<file path="config.mk">
export PLATFORM = asap7
export DESIGN_NAME = sap_controller
export DESIGN_NICKNAME = d
export VERILOG_FILES = /design/src/rtl/sap_controller.sv
export SDC_FILE = /design/constraint.sdc
export NUM_CORES = 1
export LEC_CHECK = 0
export BUFFER_PORTS_ARGS = -buffer_cell BUFx2_ASAP7_75t_R
export CELL_PAD_IN_SITES_DETAIL_PLACEMENT = 1
export CELL_PAD_IN_SITES_GLOBAL_PLACEMENT = 2
export CORE_ASPECT_RATIO = 1.2
export CORE_MARGIN = 0.75
export CORE_UTILIZATION = 30
export CORNER = BC
export CTS_CLUSTER_SIZE = 40
export DETAILED_ROUTE_END_ITERATION = 16
export PLACE_DENSITY = 0.82
export SETUP_SLACK_MARGIN = 10.0
export SLEW_MARGIN = 30
export SYNTH_ARGS = -nofsm -noshare
export SYNTH_HDL_FRONTEND = slang
export SYNTH_SLANG_ARGS = --single-unit
</file>
<file path="constraint.sdc">
# times in ps, capacitances in fF
create_clock -name clk -period 470 [get_ports clk]
set_input_delay 47 -clock clk [delete_from_list [all_inputs] [get_ports clk]]
set_output_delay 47 -clock clk [all_outputs]
set_load 1 [all_outputs]
</file>
<file path="src/rtl/sap_controller.sv">
// SAP controller: one-hot T1..T6 ring counter plus opcode decode into the bus control word.
// Latency: control word is combinational from tstate/opcode; tstate advances one step per clk edge.
// Backpressure: none; the ring freezes at T4 once HLT latches halt, and only low_clr releases it.
// Optional build macro SAP_VARLEN_EN: each instruction returns to T1 right after its last useful T-state.

module sap_controller (
  input  logic       clk,
  input  logic       low_clr,
  input  logic [3:0] opcode,
  output logic       low_pc_inc,
  output logic       pc_out_en,
  output logic       low_mar_in,
  output logic       low_ram_out,
  output logic       low_ir_in,
  output logic       ir_out_en,
  output logic       low_a_in,
  output logic       a_out_en,
  output logic       alu_sub,
  output logic       alu_out_en,
  output logic       low_b_in,
  output logic       low_out_in,
  output logic       halt,
  output logic [5:0] tstate
);

  // One-hot T-states
  localparam logic [5:0] T1 = 6'b000001;
  localparam logic [5:0] T2 = 6'b000010;
  localparam logic [5:0] T3 = 6'b000100;
  localparam logic [5:0] T4 = 6'b001000;
  localparam logic [5:0] T5 = 6'b010000;
  localparam logic [5:0] T6 = 6'b100000;

  // Opcode map
  localparam logic [3:0] OP_LDA = 4'b0000;
  localparam logic [3:0] OP_ADD = 4'b0001;
  localparam logic [3:0] OP_SUB = 4'b0010;
  localparam logic [3:0] OP_OUT = 4'b1110;
  localparam logic [3:0] OP_HLT = 4'b1111;

  logic [5:0] tstate_q, tstate_d;
  logic       halt_q, halt_d;

`ifdef SAP_VARLEN_EN
  logic [5:0] last_t;

  // Last useful T-state of the current instruction; the ring returns to T1 after it.
  always_comb begin
    last_t = T6;
    case (opcode)
      OP_LDA:         last_t = T5;
      OP_ADD, OP_SUB: last_t = T6;
      OP_OUT:         last_t = T4;
      OP_HLT:         last_t = T6;
      default:        last_t = T3;
    endcase
  end
`endif

  // Ring counter next state and sticky halt; HLT in T4 freezes the ring where it is.
  always_comb begin
    tstate_d = {tstate_q[4:0], tstate_q[5]};
    halt_d   = halt_q;
    if (halt_q) begin
      tstate_d = tstate_q;
    end else if ((tstate_q == T4) && (opcode == OP_HLT)) begin
      halt_d   = 1'b1;
      tstate_d = tstate_q;
    end
`ifdef SAP_VARLEN_EN
    else if (tstate_q == last_t) begin
      tstate_d = T1;
    end
`endif
  end

  // State registers; reset aborts any instruction and returns to T1.
  always_ff @(posedge clk or negedge low_clr) begin
    if (!low_clr) begin
      tstate_q <= T1;
      halt_q   <= 1'b0;
    end else begin
      tstate_q <= tstate_d;
      halt_q   <= halt_d;
    end
  end

  // Control word decode; everything inactive by default and forced inactive while halted.
  always_comb begin
    low_pc_inc  = 1'b1;
    pc_out_en   = 1'b0;
    low_mar_in  = 1'b1;
    low_ram_out = 1'b1;
    low_ir_in   = 1'b1;
    ir_out_en   = 1'b0;
    low_a_in    = 1'b1;
    a_out_en    = 1'b0;
    alu_sub     = 1'b0;
    alu_out_en  = 1'b0;
    low_b_in    = 1'b1;
    low_out_in  = 1'b1;
    if (!halt_q) begin
      case (tstate_q)
        T1: begin
          pc_out_en  = 1'b1;
          low_mar_in = 1'b0;
        end
        T2: low_pc_inc = 1'b0;
        T3: begin
          low_ram_out = 1'b0;
          low_ir_in   = 1'b0;
        end
        T4: begin
          case (opcode)
            OP_LDA, OP_ADD, OP_SUB: begin
              ir_out_en  = 1'b1;
              low_mar_in = 1'b0;
            end
            OP_OUT: begin
              a_out_en   = 1'b1;
              low_out_in = 1'b0;
            end
            default: ;
          endcase
        end
        T5: begin
          case (opcode)
            OP_LDA: begin
              low_ram_out = 1'b0;
              low_a_in    = 1'b0;
            end
            OP_ADD, OP_SUB: begin
              low_ram_out = 1'b0;
              low_b_in    = 1'b0;
            end
            default: ;
          endcase
        end
        T6: begin
          if ((opcode == OP_ADD) || (opcode == OP_SUB)) begin
            alu_out_en = 1'b1;
            low_a_in   = 1'b0;
            alu_sub    = (opcode == OP_SUB);
          end
        end
        default: ;
      endcase
    end
  end

  assign tstate = tstate_q;
  assign halt   = halt_q;

endmodule
</file>
**Word-level counts from Yosys, hierarchy flattened**

Index checks and enable logic that the tools add are counted.

- Word-level logic and storage cells: 55
- Bits of input ports: 6
- Flip-flop bits (word level): 7
- Output and inout port bits: 19

- Reductions and logical operators: 6
- Equality and inequality tests: 10
- Bitwise logic cells: 2
- Mux-type cells: 35

Operators by type and width:

| kind | number |
|---|---|
| 1-bit 2-to-1 mux | 32 |
| 4-bit equality test, second input constant | 2 |
| 6-bit by 1-bit equality test with 1-bit output, second input constant | 1 |
| 6-bit by 2-bit equality test with 1-bit output, second input constant | 1 |
| 6-bit by 3-bit equality test with 1-bit output, second input constant | 1 |
| 6-bit by 4-bit equality test with 1-bit output, second input constant | 1 |
| 6-bit by 5-bit equality test with 1-bit output, second input constant | 1 |
| 6-bit equality test, second input constant | 1 |
| 1-bit one-hot mux with 2 select lines | 3 |
| 4-bit by 1-bit equality test with 1-bit output, second input constant | 1 |
| 4-bit by 2-bit equality test with 1-bit output, second input constant | 1 |
| 4-bit logical NOT | 1 |
| 3-bit OR reduction | 1 |
| 1-bit inverter | 2 |
| 2-bit AND reduction | 1 |
| 2-bit OR reduction | 1 |
| 1-bit logical AND | 1 |
| 1-bit logical OR | 1 |

**Depth between registers and ports, before layout**

Gate-level depths: netlist (run 1).

- Word-level depth: 5
- Mapped depth: 6

**Least setup slack after synthesis (run 1)**

No wires, ideal clock.

- Path kind: register to output
- Start point: register tstate_q[2] (netlist: tstate[2])
- End point: output port low_mar_in
- Data arrival time: 132.1 ps
- Path buffers: 0
- Setup slack: 290.9 ps
- Required time: 423.0 ps
- Cell stages (with the launch flop): 5
- Cells stage by stage: DFFASRHQNx1 -> AND4x2 -> AND4x1 -> AND3x1 -> NOR2x1

- Longest elaborated chain between the ends: 3

Ends and longest elaborated chain:

| what | RTL line | RTL |
|---|---|---|
| start: declaration | 41 | `logic [5:0] tstate_q, tstate_d;` |
| start signal: assignment | 83 | `tstate_q <= tstate_d;` |
| 6-bit by 4-bit equality test with 1-bit output / 6-bit by 1-bit equality test with 1-bit output (equally long branches) | 103 | `case (tstate_q)` |
| 1-bit one-hot mux with 2 select lines (*) | 103 |  |
| 1-bit 2-to-1 mux (*) | 102 | `if (!halt_q) begin` |
| end: declaration | 12 | `output logic low_mar_in,` |

Mark *: on every way between the ends. The rest lies on a longest branch, timed or not.

**Worst setup path in the final report (run 1)**

- Start point: register tstate_q[4] (netlist: tstate[4])
- End point: output port low_ram_out

- Longest elaborated chain between the ends: 3

Ends and longest elaborated chain:

| what | RTL line | RTL |
|---|---|---|
| 6-bit by 5-bit equality test with 1-bit output / 6-bit by 3-bit equality test with 1-bit output (equally long branches) | 103 |  |
| 1-bit one-hot mux with 2 select lines (*) | 103 |  |
| 1-bit 2-to-1 mux (*) | 102 |  |
| end: declaration | 13 | `output logic low_ram_out,` |

Marks and branches as above.

==> flow_metrics.tcl, run 1 <==
set metrics [dict create \
    outcome "complete, no violations" \
    grt_overflow 0 \
    total_leakage_power_nw 6.300 \
    crit_start_category "flop" \
    max_clk_rate_mhz 4295 \
    effective_utilization_at_floorplan 0.3169 \
    grt_start_max_net_pins 14 \
    synth.cell_area_um2 7.946 \
    post_cts_hold_buffer_count 0 \
    most-common-layout-cells "BUFx2_ASAP7_75t_R, INVx1_ASAP7_75t_R, DFFASRHQNx1_ASAP7_75t_R, TIEHIx1_ASAP7_75t_R, AND3x1_ASAP7_75t_R" \
    layout.cells.most_common "BUFx2_ASAP7_75t_R" \
    first_global_vias 730 \
    dieHeight_um 7.138 \
    cp.arrival_ps 186 \
    max_cap_violations 0 \
    setup_repair_after_global_routing_missed_its_margin "no" \
    detailed_place.area_um2 10.91 \
    route.detailed.vias_per_inst 5.081 \
    finalNonFillerCells 136 \
    tns_ps 0 \
    placed_cells 132 \
    postRouteAntennaNets 0 \
    synth_cells 65 \
    max-clock-path-buffers 2 \
    postSynthRegisterBits 7 \
    fp.coreArea_um2 25.08 \
    finalClockSkew_ps 1.363 \
    fin_area_um2 11.20 \
    yosysWarningCount 1 \
    numClockSinks 7 \
    cp_max_fo 8 \
    endpoint_kind "primary output" \
    yosysUniqueCellTypes 23 \
    timing_worst_setup_path_type "reg -> out" \
    io_pins 25 \
    gp_routability_congestion 0.4680 \
    clock_tree_from_tritoncts "done" \
    cts_htree_levels 1 \
    finalCritPeriodShare 0.4954 \
    synth.yosys.seq_area_share 0.3339 \
    num_vias 691 \
    std_cell_rows 20 \
    grt_pass1_wl_um 301 \
    powerDensity_mw_per_mm2 11350 \
    worst_r2r_endpoint "tstate[2]$_DFFE_PN0P_" \
    worst_skew_pair.late_latency_ps 27 \
    dr_pass1_iterations 2 \
    final.setup.worst_slack_ps 237.2 \
    cts.repair.resized 0 \
    finalSetupViolations 0 \
    layout_min_cycle_time_ps 232.8 \
    wl_um 183 \
    reg2regPathDepth 5 \
    synth-async-reset-ratio 1.000 \
    ir_drop_mv 2.701 \
    finalMaxSlewViolations 0 \
    dp_worst_setup_slack_ps 266.6 \
    critPathRequiredTime_ps 423 \
    drt_first_iter_violations 19 \
    finish.net_count 103 \
    post_cts_setup_repair_buffer_count 0 \
    root_driver "BUFx2_ASAP7_75t_R" \
    tightest_slew_ps 85.05 \
    grt.total_usage 0.05612 \
    hp-class "in -> async" \
    layout_area_overhead_pct 40.92 \
    post-dp-hpwl_um 154.7 \
    drive_above_1_share 0.4688 \
    cts_made_buffers 3 \
    cts.clk_slew.worst_paths_ps 11 \
    n_antenna_cell 0 \
    route.detailed.wl_per_inst_um 1.346 \
    synthesized_area_divided_by_synthesized_cell_count_um2 0.1222 \
    maxSlewHeadroom 0.7342 \
    port_buffer_count 24 \
    reg2reg_setup_slack_ps 296 \
    route.detailed.drc 0 \
    synth_flop_cell "DFFASRHQNx1_ASAP7_75t_R" \
    die_area_um2 44.24 \
    floorplan.die.width_um 6.198 \
    timing.final.hold_violations 0 \
    worst_r2r_startpoint "tstate[5]$_DFFE_PN0P_" \
]
worst max-delay path by stage:
stage                                     start     endpoint  slack, ps  depth (start not counted)
after global routing      tstate[4]$_DFFE_PN0P_  low_ram_out        227                          5
after CTS                 tstate[2]$_DFFE_PN0P_  low_ram_out        236                          5
final                     tstate[4]$_DFFE_PN0P_  low_ram_out        237                          5
after detailed placement  tstate[2]$_DFFE_PN0P_  low_ram_out        267                          5
after floorplan           tstate[2]$_DFFE_PN0P_   low_mar_in        291                          4
after global placement    tstate[2]$_DFFE_PN0P_  low_ram_out        267                          5
power by group:
part / leakage (nW) / total, W / switching (W) / internal, W
registers: 0.845 / 0.0000538 / 0.0000167 / 0.0000371
logic: 5.28 / 0.0000539 / 0.0000268 / 0.0000270
clock network: 0.174 / 0.0000194 / 0.00000822 / 0.0000112
layer usage:
metal / wire length [um] / GRT usage
M6: 0 / 0
M2: 66 / 0.1131
M3: 87 / 0.1128
M5: 10 / 0.02811
M4: 18 / 0.02145
M7: 0 / 0
critical path, cell delays in order (launching register included):
cell                     delay [ps]
DFFASRHQNx1_ASAP7_75t_R          61
INVx1_ASAP7_75t_R                20
AND3x1_ASAP7_75t_R               29
AND3x1_ASAP7_75t_R               22
OAI21x1_ASAP7_75t_R               7
BUFx2_ASAP7_75t_R                17
cell usage after synthesis (3+ instances only):
library cell | number | area [um^2]
BUFx2_ASAP7_75t_R | 3 | 0.2187
OA21x2_ASAP7_75t_R | 4 | 0.4082
AND4x1_ASAP7_75t_R | 5 | 0.5103
INVx1_ASAP7_75t_R | 9 | 0.3937
AND2x2_ASAP7_75t_R | 5 | 0.4374
AND3x1_ASAP7_75t_R | 6 | 0.5249
DFFASRHQNx1_ASAP7_75t_R | 7 | 2.654
NAND2x1_ASAP7_75t_R | 4 | 0.3499
OR3x1_ASAP7_75t_R | 4 | 0.3499
kinds of logic (layout without fill, tap and decap cells):
logic type	count (synthesis)	count (layout)	share of synthesized area
flip-flops	7	7	0.3339
AO/OA/AOI/OAI	10	10	0.1431
buffers and inverters	15	40	0.1028
AND/OR/NAND/NOR	32	32	0.4147
other	1	7	0.005505
per-stage QoR:
stage            power, W    util  hold slack [ps]
2_1_floorplan  0.00009255       -            21.21
3_3_place_gp    0.0001083  0.4349            49.56
3_5_place_dp    0.0001090  0.4349            49.90
4_1_cts         0.0001283  0.4465            14.64
5_1_grt         0.0001330  0.4465            15.01
6_report        0.0001270  0.4465            15.18
layout make-up:
cell class              instances  area [um^2]
clock buffers                   4       0.2916
inverters                      12       0.5978
fillers                       191        13.88
tie cells                       7       0.3062
flip-flops and latches          7        2.654
repair buffers                 24        1.750
well taps                      40        1.166
multi-input cells              42        4.432
state kept, by name, summed over array words and instances (netlist names):
register	count
halt	1
tstate	6
No activity file was read; power rests on OpenSTA's default activity.
==> inputs of run 2 (changes only) <==
- CORE_UTILIZATION: 30 -> 28
- PLACE_DENSITY: 0.82 -> 0.78
- clock period: 470 -> 225 ps (I/O delays scaled with it)
==> run 2 against run 1 <==
Effect of this change: die area up 5.5%; non-clock buffer count is 2 higher; sequential cell count is the same; largest power group unchanged.
==> flow_metrics.tcl, run 2 (synthesis results as in run 1) <==
set metrics [dict create \
    grt_start_max_net_pins 9 \
    critPathRequiredTime_ps 203 \
    reg2reg_setup_slack_ps 51 \
    post-layout-total-power_w 0.0002654 \
    std_cell_rows 21 \
    post_cts_setup_repair_buffer_count 0 \
    dieHeight_um 7.336 \
    tns_ps 0 \
    tightest_slew_ps 54.11 \
    effective_utilization_at_floorplan 0.2916 \
    hold_slack_ps 2.562 \
    layout_area_overhead_pct 43.67 \
    timing_worst_setup_path_type "reg -> out" \
    m3_length_um 83 \
    die_area_um2 46.68 \
    max-clock-path-buffers 2 \
    n_antenna_cell 0 \
    setup_repair_after_global_routing_missed_its_margin "no" \
    max_cap_violations 0 \
    finalNonFillerCells 140 \
    floorplan.die.width_um 6.363 \
    placed_cells 135 \
    crit_path_max_incr_delay_ps 61 \
    finalSetupViolations 0 \
    powerDensity_mw_per_mm2 23250 \
    root_driver "BUFx2_ASAP7_75t_R" \
    drt_first_iter_violations 10 \
    postRouteAntennaNets 0 \
    ir_drop_mv 4.210 \
    layout_min_cycle_time_ps 205.5 \
    worst_path_max_delay_cell "DFFASRHQNx1_ASAP7_75t_R" \
    max_clk_rate_mhz 4866 \
    gp_routability_congestion 0.4669 \
    cts.repair.resized 0 \
    grt_overflow 0 \
    cts.clk_slew.worst_paths_ps 10 \
    timing.final.hold_violations 0 \
    finish.net_count 105 \
    worst_r2r_startpoint "tstate[2]$_DFFE_PN0P_" \
    sum_of_m4_wire_segment_lengths_after_detailed_routing_um 11 \
    multiInputGateArea_um2 4.432 \
    finalCritPeriodShare 0.9134 \
    clock_tree_from_tritoncts "done" \
    finalMaxSlewViolations 0 \
    cp_max_fo 8 \
    dr_pass1_iterations 2 \
    route.layer.m2.wl_um 71 \
    num-fill-cells 204 \
    total_leakage_power_nw 6.473 \
    fin_area_um2 11.42 \
    outcome "complete, no violations" \
    reg2regPathDepth 5 \
    detailed_place.area_um2 11.05 \
    grt.total_usage 0.05045 \
    post-dp-hpwl_um 148.3 \
    io_pins 25 \
    cp.arrival_ps 183 \
    crit_chain "INVx1, AND3x1, AND3x1, OAI21x1, BUFx2" \
    hp-class "in -> async" \
    worst_skew_pair.late_latency_ps 27 \
    finalClockSkew_ps 1.129 \
    maxSlewHeadroom 0.8309 \
    flip_flop_count_of_the_largest_register_after_layout 6 \
    most-common-layout-cells "BUFx2_ASAP7_75t_R, INVx1_ASAP7_75t_R, DFFASRHQNx1_ASAP7_75t_R, TIEHIx1_ASAP7_75t_R, AND3x1_ASAP7_75t_R" \
    cts_htree_levels 1 \
    route.detailed.wl_per_inst_um 1.264 \
    cts_made_buffers 3 \
    numClockSinks 7 \
    path_delay_family "flip-flops" \
    route.detailed.drc 0 \
    crit_start_category "flop" \
    route.detailed.vias_per_inst 5.057 \
    num_vias 708 \
    wl_um 177 \
    port_buffer_count 24 \
    register_area_um2 2.654 \
    worst_r2r_endpoint "tstate[2]$_DFFE_PN0P_" \
    grt_pass1_wl_um 304 \
    post_cts_hold_buffer_count 1 \
    worst_path_most_repeated_cell "AND3x1_ASAP7_75t_R" \
    first_global_vias 738 \
    fp.coreArea_um2 27.25 \
    endpoint_kind "primary output" \
    worstPathBufferInverterCount 2 \
    layout.cells.most_common "BUFx2_ASAP7_75t_R" \
    drive_above_1_share 0.4796 \
]
[run 2: changes by cell type in the layout (fill, tap and decap cells not counted), sizes merged]
cell  delta
BUF      +2
[run 2: final cells by class]
type	instances	share of cell area
multi-input cells	42	0.3883
clock buffers	4	0.02554
repair buffers	26	0.1673
flip-flops and latches	7	0.2324
inverters	12	0.05236
well taps	42	0.1073
tie cells	7	0.02682
[run 2: power by group]
part           total (W)  switching, W  leakage, nW  internal (W)
clock network  0.0000398     0.0000165        0.174     0.0000234
logic           0.000116     0.0000578         5.45     0.0000577
registers       0.000110     0.0000325        0.845     0.0000775
total           0.000265      0.000107         6.47      0.000159
[run 2: worst max-delay path by stage]
stage / depth (start not counted) / to / startpoint / slack (ps)
floorplan: 5 / tstate[2]$_DFFE_PN0P_ / tstate[2]$_DFFE_PN0P_ / 61
global placement: 5 / low_ram_out / tstate[2]$_DFFE_PN0P_ / 49
detailed placement: 5 / low_ram_out / tstate[2]$_DFFE_PN0P_ / 49
CTS: 5 / low_ram_out / tstate[2]$_DFFE_PN0P_ / 19
global route: 5 / low_ram_out / tstate[4]$_DFFE_PN0P_ / 13
finish: 5 / low_ram_out / tstate[4]$_DFFE_PN0P_ / 19
[run 2: through the flow]
step / setup WS, ps / util
6_report: 19.50 / 0.4189
5_1_grt: 12.94 / 0.4189
4_1_cts: 18.89 / 0.4189
3_5_place_dp: 48.89 / 0.4056
3_3_place_gp: 49.28 / 0.4056
2_1_floorplan: 60.95 / -
[run 2: layer usage]
layer / vias to the layer above / track usage / part of all wire
M5: 0 / 0.02527 / 0.056
M6: 0 / 0 / 0
M3: 31 / 0.09770 / 0.47
M1: 282 / - / -
M7: - / 0 / 0
M4: 12 / 0.02055 / 0.062
M2: 383 / 0.1046 / 0.40
==> inputs of run 3 (changes only) <==
- MAX_ROUTING_LAYER: not set -> M5
==> run 3 against run 2 <==
Effect of this change: register-to-register slack barely moved; non-clock buffer count unchanged; final cell count unchanged.
==> flow_metrics.tcl, run 3 (synthesis results as in run 1) <==
set metrics [dict create \
    root_driver "BUFx2_ASAP7_75t_R" \
    grt_overflow 0 \
    dr_pass1_iterations 2 \
    gp_routability_congestion 0.5018 \
    tns_ps 0 \
    max-clock-path-buffers 2 \
    total_leakage_power_nw 6.473 \
    n_antenna_cell 0 \
    floorplan.die.width_um 6.363 \
    timing_worst_setup_path_type "reg -> out" \
    detailed_place.area_um2 11.05 \
    clock_tree_from_tritoncts "done" \
    cp_max_fo 4 \
    cp.arrival_ps 185 \
    m3_length_um 85 \
    placed_cells 135 \
    route.detailed.vias_per_inst 5.036 \
    critPathRequiredTime_ps 203 \
    timing.final.hold_violations 0 \
    post-dp-hpwl_um 153 \
    route.detailed.drc 0 \
    cts_htree_levels 1 \
    effective_utilization_at_floorplan 0.2916 \
    io_pins 25 \
    ir_drop_mv 5.783 \
    max_cap_violations 0 \
    grt_pass1_wl_um 304 \
    most-common-layout-cells "BUFx2_ASAP7_75t_R, INVx1_ASAP7_75t_R, DFFASRHQNx1_ASAP7_75t_R, TIEHIx1_ASAP7_75t_R, AND3x1_ASAP7_75t_R" \
    cts.clk_slew.worst_paths_ps 12 \
    fin_area_um2 11.42 \
    finalCritPeriodShare 0.9232 \
    layout_min_cycle_time_ps 207.7 \
    endpoint_kind "primary output" \
    cts.repair.resized 0 \
    num_vias 705 \
    cts_made_buffers 3 \
    grt.total_usage 0.06692 \
    post_cts_setup_repair_buffer_count 0 \
    first_global_vias 709 \
    hp-class "in -> async" \
    dieHeight_um 7.336 \
    outcome "complete, no violations" \
    route.detailed.wl_per_inst_um 1.307 \
    finalClockSkew_ps 1.299 \
    grt_start_max_net_pins 9 \
    post_cts_hold_buffer_count 1 \
    drt_first_iter_violations 2 \
    std_cell_rows 21 \
    fp.coreArea_um2 27.25 \
    num-fill-cells 206 \
    powerDensity_mw_per_mm2 23380 \
    timing.critical_path.from "tstate[2]$_DFFE_PN0P_" \
    maxSlewHeadroom 0.8240 \
    layout_area_overhead_pct 43.67 \
    postRouteAntennaNets 0 \
    port_buffer_count 24 \
    worst_skew_pair.late_latency_ps 27 \
    finalSetupViolations 0 \
    tightest_slew_ps 56.33 \
    die_area_um2 46.68 \
    wl_um 183 \
    finish.net_count 105 \
    flip_flop_count_of_the_largest_register_after_layout 6 \
    max_clk_rate_mhz 4814 \
    sum_of_m4_wire_segment_lengths_after_detailed_routing_um 7 \
    finalMaxSlewViolations 0 \
    worst_r2r_startpoint "tstate[2]$_DFFE_PN0P_" \
    numClockSinks 7 \
    setup_repair_after_global_routing_missed_its_margin "no" \
    finalNonFillerCells 140 \
    drive_above_1_share 0.4796 \
    layout.cells.most_common "BUFx2_ASAP7_75t_R" \
    route.layer.m2.wl_um 78 \
    crit_start_category "flop" \
]
==> run 3: power breakdown <==
group	total, W	leakage (nW)	switching, W	internal (W)
logic	0.000115	5.45	0.0000574	0.0000578
clock network	0.0000412	0.174	0.0000178	0.0000234
registers	0.000111	0.845	0.0000331	0.0000775
total	0.000267	6.47	0.000108	0.000159
==> run 3: per-layer routing <==
metal | track usage | vias up | part of all wire
M1 | - | 282 | -
M2 | 0.1127 | 374 | 0.43
M3 | 0.1013 | 37 | 0.46
M4 | 0.01162 | 12 | 0.038
M5 | 0.02527 | 0 | 0.066
M6 | - | 0 | 0
M7 | - | - | 0
==> run 3: final cells by class <==
cell class	instances	area, um^2	share of cell area
Clock buffer	4	0.2916	0.02554
Sequential cell	7	2.654	0.2324
Multi-Input combinational cell	42	4.432	0.3883
Timing Repair Buffer	26	1.910	0.1673
Tap cell	42	1.225	0.1073
Tie cell	7	0.3062	0.02682
Inverter	12	0.5978	0.05236
==> run 3: critical path: stages, from the launching register on <==
cell and delay [ps]:
DFFASRHQNx1_ASAP7_75t_R 50, AND4x2_ASAP7_75t_R 35, AND3x1_ASAP7_75t_R 28, AND3x1_ASAP7_75t_R 22, OAI21x1_ASAP7_75t_R 7, BUFx2_ASAP7_75t_R 15
==> run 3: path summary, 6_finish.rpt <==
kind | to | cells after the start | slack [ps]
min in group clk | tstate[4]$_DFFE_PN0P_ | 1 | 49
setup / recovery | low_ram_out | 5 | 17
hold reg to reg | tstate[4]$_DFFE_PN0P_ | 1 | 49
max in group asynchronous | tstate[0]$_DFFE_PN1P_ | 2 | 202
setup reg to reg | tstate[2]$_DFFE_PN0P_ | 5 | 50
hold / removal | tstate[2]$_DFFE_PN0P_ | 2 | 2
==> run 3: metrics by stage <==
stage               setup WS (ps)  hold slack (ps)    util  total power [W]
finish                      17.29            2.112  0.4189        0.0002669
global route                10.79            2.209  0.4189        0.0002782
CTS                         17.14            2.351  0.4189        0.0002677
detailed placement          47.89            26.54  0.4056        0.0002270
global placement            49.30            25.92  0.4056        0.0002262
floorplan                   60.95           -3.292       -        0.0001933
